<file path="config.mk">
export PLATFORM = ihp-sg13g2
export DESIGN_NAME = gpu_draw_scheduler
export DESIGN_NICKNAME = d
export VERILOG_FILES = /design/src/rtl/gpu_draw_scheduler_pkg.sv /design/src/rtl/gpu_draw_scheduler_instr_fifo.sv /design/src/rtl/gpu_draw_scheduler.sv
export SDC_FILE = /design/constraint.sdc
export NUM_CORES = 1
export LEC_CHECK = 0
export BUFFER_PORTS_ARGS = -buffer_cell sg13g2_buf_2
export CAP_MARGIN = 20
export CORE_MARGIN = 20
export CORE_UTILIZATION = 40
export CTS_CLUSTER_SIZE = 8
export DETAILED_ROUTE_END_ITERATION = 6
export PLACE_DENSITY_LB_ADDON = 0.08
export SETUP_SLACK_MARGIN = 0.2
export SLEW_MARGIN = 20
export SYNTH_ARGS = -nofsm -noshare
export SYNTH_HDL_FRONTEND = slang
export SYNTH_HIERARCHICAL = 1
export SYNTH_SLANG_ARGS = --single-unit
</file>
<file path="constraint.sdc">
create_clock -name clk -period 3.6 [get_ports clk]
set_clock_uncertainty 0.2 [all_clocks]
set_input_delay 1.08 -clock clk [delete_from_list [all_inputs] [get_ports clk]]
set_output_delay 1.08 -clock clk [all_outputs]
set_load 0.03 [all_outputs]
</file>
<file path="src/rtl/gpu_draw_scheduler_pkg.sv">
// gpu_draw_scheduler_pkg: shared widths, opcodes, instruction record and FSM states
package gpu_draw_scheduler_pkg;
  localparam int WIDTH_BITS = 10;
  localparam int HEIGHT_BITS = 9;
  localparam int CHANNEL_BITS = 8;
  localparam logic [3:0] OP_LINE = 4'b0100;
  localparam logic [3:0] OP_RECT = 4'b0101;
  localparam logic [3:0] OP_CIRCLE = 4'b0110;
  localparam logic [3:0] OP_ARC = 4'b0111;
  localparam logic [3:0] OP_CLEAR = 4'b1000;
  typedef struct packed {
    logic [3:0] opcode;
    logic [WIDTH_BITS-1:0] x1;
    logic [HEIGHT_BITS-1:0] y1;
    logic [WIDTH_BITS-1:0] x2;
    logic [HEIGHT_BITS-1:0] y2;
    logic [WIDTH_BITS-1:0] rad;
    logic [2:0] oct;
    logic [CHANNEL_BITS-1:0] r;
    logic [CHANNEL_BITS-1:0] g;
    logic [CHANNEL_BITS-1:0] b;
  } instr_t;
  localparam int INSTR_BITS = $bits(instr_t);
  typedef enum logic [1:0] {IDLE, ISSUE, WAIT_DONE} state_t;
  function automatic logic valid_op(input logic [3:0] op);
    return op inside {OP_LINE, OP_RECT, OP_CIRCLE, OP_ARC, OP_CLEAR};
  endfunction
endpackage

</file>
<file path="src/rtl/gpu_draw_scheduler_instr_fifo.sv">
// gpu_instr_fifo: synchronous FIFO with flush; flush beats push and pop
module gpu_instr_fifo #(
  parameter int WIDTH = 8,
  parameter int DEPTH = 8
) (
  input  logic             clk,
  input  logic             rst,
  input  logic             push,
  input  logic             pop,
  input  logic             flush,
  input  logic [WIDTH-1:0] din,
  output logic [WIDTH-1:0] dout,
  output logic             full,
  output logic             empty
);
  localparam int AW = $clog2(DEPTH);
  logic [WIDTH-1:0] mem [DEPTH];
  logic [AW-1:0] wr_ptr, rd_ptr;
  logic [AW:0] count;
  logic do_push, do_pop;
  assign full = count == (AW+1)'(DEPTH);
  assign empty = count == '0;
  assign do_push = push && !full && !flush;
  assign do_pop = pop && !empty && !flush;
  assign dout = mem[rd_ptr];
  always_ff @(posedge clk) begin
    if (do_push && !rst) mem[wr_ptr] <= din;
  end
  always_ff @(posedge clk) begin
    if (rst || flush) begin
      wr_ptr <= '0;
      rd_ptr <= '0;
      count <= '0;
    end else begin
      wr_ptr <= do_push ? wr_ptr + 1'b1 : wr_ptr;
      rd_ptr <= do_pop ? rd_ptr + 1'b1 : rd_ptr;
      count <= count + (AW+1)'(do_push) - (AW+1)'(do_pop);
    end
  end
endmodule

</file>
<file path="src/rtl/gpu_draw_scheduler.sv">
// gpu_draw_scheduler: in-order draw issue with start/done handshake, watchdog and flush
module gpu_draw_scheduler
  import gpu_draw_scheduler_pkg::*;
#(
  parameter int FIFO_DEPTH = 8,
  parameter int TIMEOUT_CYCLES = 4096,
  parameter int CNT_BITS = 13
) (
  input  logic                    clk,
  input  logic                    rst,
  input  logic                    push_instruction_i,
  input  logic [3:0]              opcode_i,
  input  logic [WIDTH_BITS-1:0]   x1_i,
  input  logic [WIDTH_BITS-1:0]   x2_i,
  input  logic [WIDTH_BITS-1:0]   rad_i,
  input  logic [HEIGHT_BITS-1:0]  y1_i,
  input  logic [HEIGHT_BITS-1:0]  y2_i,
  input  logic [2:0]              oct_i,
  input  logic [CHANNEL_BITS-1:0] r_i,
  input  logic [CHANNEL_BITS-1:0] g_i,
  input  logic [CHANNEL_BITS-1:0] b_i,
  input  logic                    flush_i,
  input  logic                    draw_done_i,
  output logic                    draw_start_o,
  output logic [3:0]              draw_opcode_o,
  output logic [WIDTH_BITS-1:0]   draw_x1_o,
  output logic [WIDTH_BITS-1:0]   draw_x2_o,
  output logic [WIDTH_BITS-1:0]   draw_rad_o,
  output logic [HEIGHT_BITS-1:0]  draw_y1_o,
  output logic [HEIGHT_BITS-1:0]  draw_y2_o,
  output logic [2:0]              draw_oct_o,
  output logic [CHANNEL_BITS-1:0] draw_r_o,
  output logic [CHANNEL_BITS-1:0] draw_g_o,
  output logic [CHANNEL_BITS-1:0] draw_b_o,
  output logic                    abort_o,
  output logic                    fifo_full_o,
  output logic                    busy_o,
  output logic                    overflow_o,
  output logic                    bad_opcode_o,
  output logic                    timeout_o
);
  state_t state, next;
  instr_t din, head, cur;
  logic empty, full, valid, expire;
  logic [CNT_BITS-1:0] wd_cnt;
  assign valid = valid_op(opcode_i);
  assign din = '{opcode: opcode_i, x1: x1_i, y1: y1_i, x2: x2_i, y2: y2_i, rad: rad_i, oct: oct_i, r: r_i, g: g_i, b: b_i};
  gpu_instr_fifo #(.WIDTH(INSTR_BITS), .DEPTH(FIFO_DEPTH)) fifo (
    .clk   (clk),
    .rst   (rst),
    .push  (push_instruction_i && valid),
    .pop   (state == ISSUE),
    .flush (flush_i),
    .din   (din),
    .dout  (head),
    .full  (full),
    .empty (empty)
  );
  assign expire = TIMEOUT_CYCLES != 0 && state == WAIT_DONE && wd_cnt == CNT_BITS'(TIMEOUT_CYCLES) && !draw_done_i;
  always_comb begin
    next = IDLE;
    abort_o = 1'b0;
    if (!flush_i) next = state == IDLE ? (empty ? IDLE : ISSUE) : state == ISSUE ? WAIT_DONE : (draw_done_i || expire) ? IDLE : WAIT_DONE;
    abort_o = !rst && state != IDLE && (flush_i || expire);
  end
  always_ff @(posedge clk) begin
    if (rst) begin
      state <= IDLE;
      cur <= '0;
      wd_cnt <= '0;
      overflow_o <= 1'b0;
      bad_opcode_o <= 1'b0;
      timeout_o <= 1'b0;
    end else begin
      state <= next;
      if (state == IDLE && next == ISSUE) cur <= head;
      wd_cnt <= state == WAIT_DONE ? wd_cnt + 1'b1 : '0;
      overflow_o <= overflow_o | (push_instruction_i && valid && full && !flush_i);
      bad_opcode_o <= bad_opcode_o | (push_instruction_i && !valid);
      timeout_o <= timeout_o | expire;
    end
  end
  assign draw_start_o = state == ISSUE;
  assign busy_o = state != IDLE || !empty;
  assign fifo_full_o = full;
  assign draw_opcode_o = cur.opcode;
  assign draw_x1_o = cur.x1;
  assign draw_x2_o = cur.x2;
  assign draw_rad_o = cur.rad;
  assign draw_y1_o = cur.y1;
  assign draw_y2_o = cur.y2;
  assign draw_oct_o = cur.oct;
  assign draw_r_o = cur.r;
  assign draw_g_o = cur.g;
  assign draw_b_o = cur.b;
endmodule

</file>
==> run_results.csv, run 1 <==
group,metric,value,unit
global_routing,grt_overflow,0,
place,gp_congestion,0.489,
synthesis,yosysTopAreaCell,"dfrbpq_1",
detailed_routing,first_pass_iters,4,
sta,tightest_slew,0.464,ns
critical_path,critical_path_class,"primary input to primary output",
detailed_routing,wl_metal4,1030,um
detailed_routing,wl_per_cell,34.1,um
global_routing,grt_pass1_wl,166000,um
floorplanning,die_h,433,um
place,port_buffers,169,
clock_tree,post_cts_resized,0,
detailed_routing,drt-initial-drc-count,584,
detailed_routing,maxUsedRoutingLayer,"Metal4",
detailed_routing,drtAntennaViolNets,0,
hold_path,min_from,"timeout_o",
synthesis,yosys_register_bits,742,
pwr,power_density,268,mW/mm^2
global_routing,grt_max_degree,17,
synthesis,yosys-top-cells-area,"dfrbpq_1 (59%), mux2_1 (21%), mux4_1 (9.7%), buf_8 (2.1%), nand2_1 (2.0%)",
synthesis,syn_area,0.0619,mm^2
floorplanning,dieArea,0.188,mm^2
detailed_routing,dr_wl_metal3,49900,um
outcome,violations,"max-fanout violations",
sta,drv_fanout,1,
clock_tree,root_buffer,"buf_16",
synthesis,ys_types,34,
clock_tree,numCtsBuffers,110,
layout,antennaDiodeCount,0,
clock_tree,path_clk_slew,0.03,ns
pwr,peakVddDrop,3.89,mV
clock_tree,cts.htree.levels,4,
sta,finalSetupViolations,0,
layout,fin_nets,3341,
global_routing,grt_pass1_vias,21100,
clock_tree,cts_tree,"built",
sta,slew_viol_final,0,
critical_path,rr_startpoint,"fifo/count[2]",
detailed_routing,drc,0,
floorplanning,io-pin-count,170,
outcome,status,"finished, violations left",
sta,final.min_clock_period,3.07,ns
clock_tree,clockBufferDepth,3,
global_routing,track_usage,7.59,%
synthesis,synth_area_per_cell,27.7,um^2
synthesis,synthFlopType,"dfrbpq_1",
flow_run,max_cap_violations,0,
floorplanning,row_count,103,
sta,hold_viol_final,0,
critical_path,arrival,1.79,ns
global_routing,antenna_found_initial,1,
layout,drive_above_1_share,11.4,%
clock_tree,clock_latency,0.35,ns
floorplanning,initial_core_util,40.4,%
synthesis,synth_top_area_share,58.7,%
synthesis,synth_common_cells,"dfrbpq_1 (742), mux2_1 (715), nand2_1 (167)",
critical_path,cp-end-kind,"primary output",
floorplanning,fp.dieW,433,um
sta,tns,0,ns
sta,clock.fmax,325,MHz
sta,fin_ws,0.528,ns
layout,final_cell_count_no_fill,3259,
clock_tree,hold_buffers,0,
detailed_routing,wl_metal2,60100,um
floorplanning,core_area,0.153,mm^2
layout,area_growth,17.9,%
sta,fin_crit_sh,85.3,%
detailed_routing,vias_per_cell,5.77,
detailed_routing,vias,18800,
floorplanning,nWellTaps,0,
detailed_routing,routed_wl,111000,um
place,placed_cells,3145,
synthesis,ys_warn_count,4,
pwr,total_power,19.6,mW
critical_path,required,2.32,ns
pwr,power_leakage,5480,nW
critical_path,crit_start,"draw_done_i",
synthesis,postSynthCellCount,2232,
clock_tree,clock_sinks,742,
place,place_ws,0.217,ns
layout,utilization,47.7,%
critical_path,path_max_fanout,2,
hold_path,hold_path.class,"flop to flop",
synthesis,ys_seq_area_share,58.7,%
sta,timing.slew.headroom,81.5,%
place,dp.final_hpwl,83100,um
clock_tree,cts_setup_buffers,0,
sta,rsz0062_at_grt,"false",
synthesis,yosysMostFrequentCell,"dfrbpq_1",
critical_path,worst_setup_path_start_kind,"primary input",
## layout by cell type, fill, tap and decap left out, types with 4 or more instances in the layout
| master | instances |
|---|---|
| and2_1 | 5 |
| buf_1 | 158 |
| mux2_1 | 715 |
| nor3_1 | 6 |
| nand2_1 | 167 |
| a21oi_1 | 87 |
| dfrbpq_1 | 742 |
| nor2_1 | 26 |
| buf_4 | 25 |
| mux4_1 | 158 |
| buf_8 | 22 |
| xnor2_1 | 9 |
| buf_2 | 205 |
| nor4_1 | 11 |
| buf_16 | 113 |
| inv_1 | 16 |
| xor2_1 | 8 |
| tiehi | 742 |
| nand3_1 | 8 |
| nand4_1 | 6 |
| o21ai_1 | 4 |
## metrics by stage
stage                     instance area, um^2  hold WS (ns)
after floorplan                         67300        0.0984
after global placement                  67800        0.0852
after detailed placement                67800        0.0852
after CTS                               73000        0.0942
after global routing                    73000         0.109
final                                   73000        0.0874
## state kept, by name, indices dropped and copies added, names as in the netlist, named ones only
name and count:
draw_rad_o 10, state 2, draw_x2_o 10, draw_opcode_o 4, draw_g_o 8, overflow_o 1, fifo/count 4, bad_opcode_o 1
draw_y2_o 9, draw_r_o 8, wd_cnt 13, draw_x1_o 10, fifo/rd_ptr 3, draw_y1_o 9, timeout_o 1, draw_oct_o 3
draw_b_o 8, fifo/wr_ptr 3, fifo/mem 632
## per-layer routing
metal | vias to the layer above | GRT usage [%]
Metal5 | - | 0
Metal4 | 0 | 0
Metal1 | 10100 | -
Metal3 | 93 | 12.5
Metal2 | 8579 | 18.4
## final cells by class
cell class | count | area, um^2
fill | 8325 | 80100
clock inverter | 1 | 7.26
tie | 742 | 5390
multi-input combinational | 1235 | 22100
sequential | 742 | 36300
clock buffer | 113 | 5130
inverter | 16 | 87.1
timing repair buffer | 410 | 3890
## critical path, stage by stage
cell and delay [ns]:
buf_2 0.06, nand2b_1 0.10, nor3_1 0.10, nand4_1 0.16
a21oi_1 0.14, buf_2 0.15
## path summary, 6_finish.rpt
check | end | slack [ns] | cells after the start
min | timeout_o | 0.09 | 2
min reg2reg | timeout_o | 0.09 | 2
max | abort_o | 0.53 | 6
max reg2reg | draw_r_o[4] | 1.48 | 8
## cell families after synthesis
family / after synthesis / synth area share [%]
AOI/OAI and AO/OA: 94 / 1.40
buffers and inverters: 253 / 5.50
muxes: 873 / 30.7
DFF: 742 / 58.7
and+or+nand+nor: 251 / 3.27
xor gates and xnor gates: 17 / 0.399
other: 2 / 0.0235
## report_power, final
part	switching (mW)	internal [mW]	total, mW
clock	2.42	4.56	6.98
combinational	0.389	0.477	0.866
sequential	0.114	11.6	11.7
(Power assumes the default switching activity.)
==> inputs of run 2 (changes only) <==
==> constraint.sdc (replaced) <==
create_clock -name clk -period 3.2 [get_ports clk]
set_clock_uncertainty 0.2 [all_clocks]
set_input_delay 0.96 -clock clk [delete_from_list [all_inputs] [get_ports clk]]
set_output_delay 0.96 -clock clk [all_outputs]
set_load 0.03 [all_outputs]
==> run_results.csv, run 2 (synthesis results as in run 1) <==
group,metric,value,unit
outcome,status,"finished, violations left",
outcome,violations,"max-fanout violations",
place,gp_congestion,0.490,
detailed_routing,wl_metal2,60500,um
critical_path,critical_path_class,"primary input to primary output",
pwr,power_density,302,mW/mm^2
global_routing,grt_overflow,0,
global_routing,grt_pass1_vias,21400,
sta,tns,0,ns
hold_path,hold_path.class,"flop to flop",
critical_path,required,2.04,ns
layout,fin_nets,3337,
hold_path,worst_hold_path.num_cells,2,
sta,fin_ws,0.395,ns
clock_tree,clock_latency,0.35,ns
sta,clock.fmax,356,MHz
place,place_ws,0.0966,ns
place,dp.final_hpwl,83300,um
sta,fin_crit_sh,87.7,%
global_routing,track_usage,7.65,%
critical_path,reg2regPathDepth,6,
clock_tree,clock_sinks,742,
global_routing,grt_pass1_wl,167000,um
sta,final.min_clock_period,2.81,ns
clock_tree,clockBufferDepth,3,
clock_tree,numCtsBuffers,110,
detailed_routing,drtAntennaViolNets,0,
hold_path,min_to,"timeout_o",
pwr,peakVddDrop,5.22,mV
detailed_routing,drc,0,
floorplanning,row_count,103,
layout,top_regs,"fifo/mem (632), wd_cnt (13)",
floorplanning,io-pin-count,170,
critical_path,reg2reg_to,"draw_x2_o[6]",
detailed_routing,vias,18800,
layout,antennaDiodeCount,0,
detailed_routing,wl_metal4,584,um
hold_path,min_from,"timeout_o",
clock_tree,cts.htree.levels,4,
sta,hold_viol_final,0,
critical_path,arrival,1.65,ns
critical_path,cp-end-kind,"primary output",
detailed_routing,dr_wl_metal3,50300,um
pwr,power_leakage,5490,nW
sta,tightest_slew,0.609,ns
detailed_routing,vias_per_cell,5.77,
sta,slew_viol_final,0,
sta,drv_fanout,1,
floorplanning,nWellTaps,0,
layout,drive_above_1_share,11.5,%
detailed_routing,first_pass_iters,4,
detailed_routing,wl_per_cell,34.2,um
sta,rsz0062_at_grt,"false",
floorplanning,core_area,0.153,mm^2
floorplanning,initial_core_util,40.4,%
global_routing,antenna_found_initial,0,
floorplanning,fp.dieW,433,um
detailed_routing,drt-initial-drc-count,672,
floorplanning,dieArea,0.188,mm^2
clock_tree,post_cts_resized,0,
flow_run,max_cap_violations,0,
critical_path,r2r_setup_slack,1.17,ns
layout,final_cell_mix,"dfrbpq_1 (742), tiehi (742), mux2_1 (715)",
critical_path,path_max_fanout,2,
floorplanning,die_h,433,um
layout,largest_register,"fifo/mem",
layout,largest_reg_flops,632,
clock_tree,path_clk_slew,0.02,ns
clock_tree,root_buffer,"buf_16",
place,port_buffers,169,
sta,finalSetupViolations,0,
clock_tree,hold_buffers,0,
clock_tree,cts_setup_buffers,0,
critical_path,worst_setup_path_start_kind,"primary input",
global_routing,grt_max_degree,17,
layout,area_growth,17.8,%
sta,timing.slew.headroom,75.7,%
clock_tree,cts_tree,"built",
detailed_routing,routed_wl,111000,um
-- run 2: critical path: stages --
cell and delay [ns]:
buf_2 0.06, nand2b_1 0.10, nor3_1 0.10, nand4_1 0.16, a21oi_1 0.13, buf_2 0.15
-- run 2: final cells by class --
| cell class | count | area, um^2 |
|---|---|---|
| inverter | 16 | 87.1 |
| fill | 8329 | 80200 |
| clock buffer | 113 | 5130 |
| sequential | 742 | 36300 |
| clock inverter | 1 | 7.26 |
| multi-input combinational | 1235 | 22100 |
| tie | 742 | 5390 |
| timing repair buffer | 406 | 3820 |
-- run 2: how the worst max path moves through the flow --
stage	start	slack, ns	to	cells past startpoint
detailed placement	opcode_i[2]	0.1	fifo/mem[5][52]	11
CTS	draw_done_i	0.41	abort_o	6
global placement	opcode_i[2]	0.13	fifo/mem[4][0]	11
floorplan	draw_done_i	0.48	abort_o	4
global route	draw_done_i	0.32	abort_o	6
finish	draw_done_i	0.39	abort_o	6
-- run 2: metal layers --
| layer | vias to the layer above | track usage (%) | share of wire, % |
|---|---|---|---|
| Metal1 | 10100 | - | - |
| Metal2 | 8573 | 18.5 | 54 |
| Metal3 | 100 | 12.6 | 45 |
| Metal4 | 0 | 0 | 0.52 |
| Metal5 | - | 0 | 0 |
-- run 2: report_power, final --
part | internal (mW) | total, mW | switching [mW]
Sequential | 13.0 | 13.2 | 0.124
Combinational | 0.539 | 0.975 | 0.436
Clock | 5.13 | 7.87 | 2.74
-- run 2: per-stage QoR --
step                power, mW  util [%]  hold WS, ns  cell area [um^2]  instances
floorplan                14.0         -       0.0984             67300       2972
global placement         14.2      44.3       0.0851             67800       3141
detailed placement       14.3      44.3       0.0852             67800       3141
CTS                      22.1      47.6       0.0916             72900       3255
global route             22.6      47.6        0.113             72900       3255
finish                   22.0      47.6       0.0876             72900       3255
==> inputs of run 3 (changes only) <==
--- a/config.mk
+++ b/config.mk
@@ -8,8 +8,7 @@
 export BUFFER_PORTS_ARGS = -buffer_cell sg13g2_buf_2
 export CAP_MARGIN = 20
 export CORE_MARGIN = 20
-export CORE_UTILIZATION = 40
-export CTS_CLUSTER_SIZE = 8
+export CORE_UTILIZATION = 45
 export DETAILED_ROUTE_END_ITERATION = 6
 export PLACE_DENSITY_LB_ADDON = 0.08
 export SETUP_SLACK_MARGIN = 0.2
==> run_results.csv, run 3 (synthesis results as in run 1) <==
group,metric,value,unit
outcome,status,"finished, violations left",
outcome,violations,"max-fanout violations",
flow_run,max_cap_violations,0,
critical_path,path_max_fanout,3,
pwr,power_density,301,mW/mm^2
floorplanning,dieArea,0.169,mm^2
floorplanning,die_h,411,um
global_routing,antenna_found_initial,1,
global_routing,track_usage,8.40,%
detailed_routing,first_pass_iters,4,
floorplanning,row_count,97,
detailed_routing,wl_metal2,59900,um
critical_path,critical_path_class,"primary input to primary output",
place,dp.final_hpwl,82300,um
layout,utilization,53.7,%
pwr,p_sw,3.26,mW
place,place_ws,0.112,ns
sta,rsz0062_at_grt,"false",
critical_path,reg2regPathDepth,8,
sta,finalSetupViolations,0,
detailed_routing,dr_wl_metal3,48900,um
sta,tightest_slew,0.538,ns
sta,clock.fmax,342,MHz
pwr,peakVddDrop,5.00,mV
layout,final_cell_mix,"dfrbpq_1 (742), tiehi (742), mux2_1 (715)",
critical_path,reg2reg_to,"draw_b_o[3]",
sta,timing.slew.headroom,78.6,%
clock_tree,numCtsBuffers,110,
detailed_routing,vias,18800,
pwr,power_leakage,4440,nW
global_routing,grt_max_degree,17,
pwr,internal-power,18.7,mW
clock_tree,clock_latency,0.35,ns
global_routing,grt_pass1_vias,21200,
global_routing,grt-busiest-layer,"Metal2",
critical_path,slowest_delay,0.26,ns
sta,hold_viol_final,0,
pwr,comb_power_share,4.4,%
critical_path,arrival,1.76,ns
hold_path,hold_path.class,"flop to flop",
clock_tree,hold_buffers,0,
layout,largest_reg_flops,632,
clock_tree,cts_setup_buffers,0,
global_routing,metal4_usage,0.0739,%
critical_path,rr_startpoint,"fifo/count[2]",
detailed_routing,drtAntennaViolNets,0,
floorplanning,io-pin-count,170,
global_routing,grt_pass1_wl,166000,um
clock_tree,root_buffer,"buf_16",
layout,fillerInstances,6845,
clock_tree,clock_sinks,742,
floorplanning,core_area,0.136,mm^2
critical_path,crit_start,"draw_done_i",
layout,antennaDiodeCount,0,
pwr,swShare,14.8,%
detailed_routing,wl_per_cell,33.7,um
layout,drive_above_1_share,11.3,%
sta,slew_viol_final,0,
critical_path,worst_path_max_delay_cell,"nand4_1",
critical_path,cpMostUsedCell,"buf_2",
sta,drv_fanout,1,
detailed_routing,drc,0,
detailed_routing,wl_metal4,1250,um
layout,top_regs,"fifo/mem (632), wd_cnt (13)",
critical_path,endpoint,"abort_o",
critical_path,cp-end-kind,"primary output",
place,port_buffers,169,
clock_tree,cts_tree,"built",
floorplanning,initial_core_util,45.6,%
clock_tree,post_cts_resized,0,
floorplanning,nWellTaps,0,
clock_tree,cts.htree.levels,4,
global_routing,use_metal2,20.6,%
critical_path,worst_setup_path_start_kind,"primary input",
place,gp_congestion,0.500,
detailed_routing,vias_per_cell,5.76,
clock_tree,path_clk_slew,0.02,ns
layout,fin_nets,3344,
global_routing,grt_overflow,0,
critical_path,required,2.04,ns
detailed_routing,routed_wl,110000,um
critical_path,r2r_setup_slack,0.96,ns
floorplanning,fp.dieW,411,um
global_routing,use_metal3,13.6,%
sta,fin_ws,0.280,ns
critical_path,crit_path_cell_trace,"buf_2, nand2b_1, nor3_1, nand4_1, a21oi_1, buf_2",
sta,final.min_clock_period,2.92,ns
layout,multiInputGateArea,0.0221,mm^2
layout,area_growth,17.9,%
detailed_routing,drt-initial-drc-count,660,
pwr,p_clk_share,35.6,%
sta,tns,0,ns
clock_tree,clockBufferDepth,3,
sta,fin_crit_sh,91.3,%
layout,register_area,0.0363,mm^2
layout,largest_register,"fifo/mem",
pwr,p_seq_share,59.9,%
[run 3: cell types whose count changed in the layout (fill, tap and decap cells not counted), sizes merged]
cell  before  now
buf      519  526
[run 3: how the worst min path moves through the flow]
stage | from | endpoint | slack (ns) | cells after the start
after floorplan | wd_cnt[12] | wd_cnt[12] | 0.1 | 2
after global placement | timeout_o | timeout_o | 0.08 | 2
after detailed placement | draw_x2_o[7] | draw_x2_o[7] | 0.09 | 2
after CTS | timeout_o | timeout_o | 0.1 | 2
after global routing | draw_x1_o[7] | draw_x1_o[7] | 0.11 | 2
final | timeout_o | timeout_o | 0.09 | 2
[run 3: cell type report]
type                       count  share of cell area (%)
inverter                      16                   0.119
clock buffer                 113                    7.03
sequential                   742                    49.8
timing repair buffer         413                    5.30
clock inverter                 1                 0.00995
multi-input combinational   1235                    30.3
tie                          742                    7.38
[run 3: critical path, delay by kind of cell]
kind                   cells  cell delay, ns
AOI/OAI and AO/OA          1            0.14
and+or+nand+nor            3            0.46
buffers and inverters      2            0.20
[run 3: per-stage QoR]
step / hold WS, ns / power, mW / instance area [um^2] / std cells
after floorplan: 0.0984 / 14.0 / 67300 / 2972
after CTS: 0.0975 / 22.1 / 72900 / 3262
after global routing: 0.110 / 22.5 / 72900 / 3262
after detailed placement: 0.0898 / 14.2 / 67800 / 3148
after global placement: 0.0831 / 14.2 / 67800 / 3148
final: 0.0914 / 22.0 / 72900 / 3262
[run 3: power groups by stage]
stage / Sequential, mW / Clock, mW / Combinational, mW
final: 13.2 / 7.83 / 0.976
after global routing: 13.2 / 8.26 / 1.08
after CTS: 13.2 / 7.92 / 0.980
after detailed placement: 13.3 / 0 / 0.970
after global placement: 13.3 / 0 / 0.964
after floorplan: 13.2 / 0 / 0.749
[run 3: layer usage]
| layer | vias to the layer above | part of all wire [%] |
|---|---|---|
| Metal2 | 8596 | 54 |
| Metal1 | 10100 | - |
| Metal3 | 94 | 44 |
| Metal4 | 4 | 1.1 |
| Metal5 | - | 0.0055 |
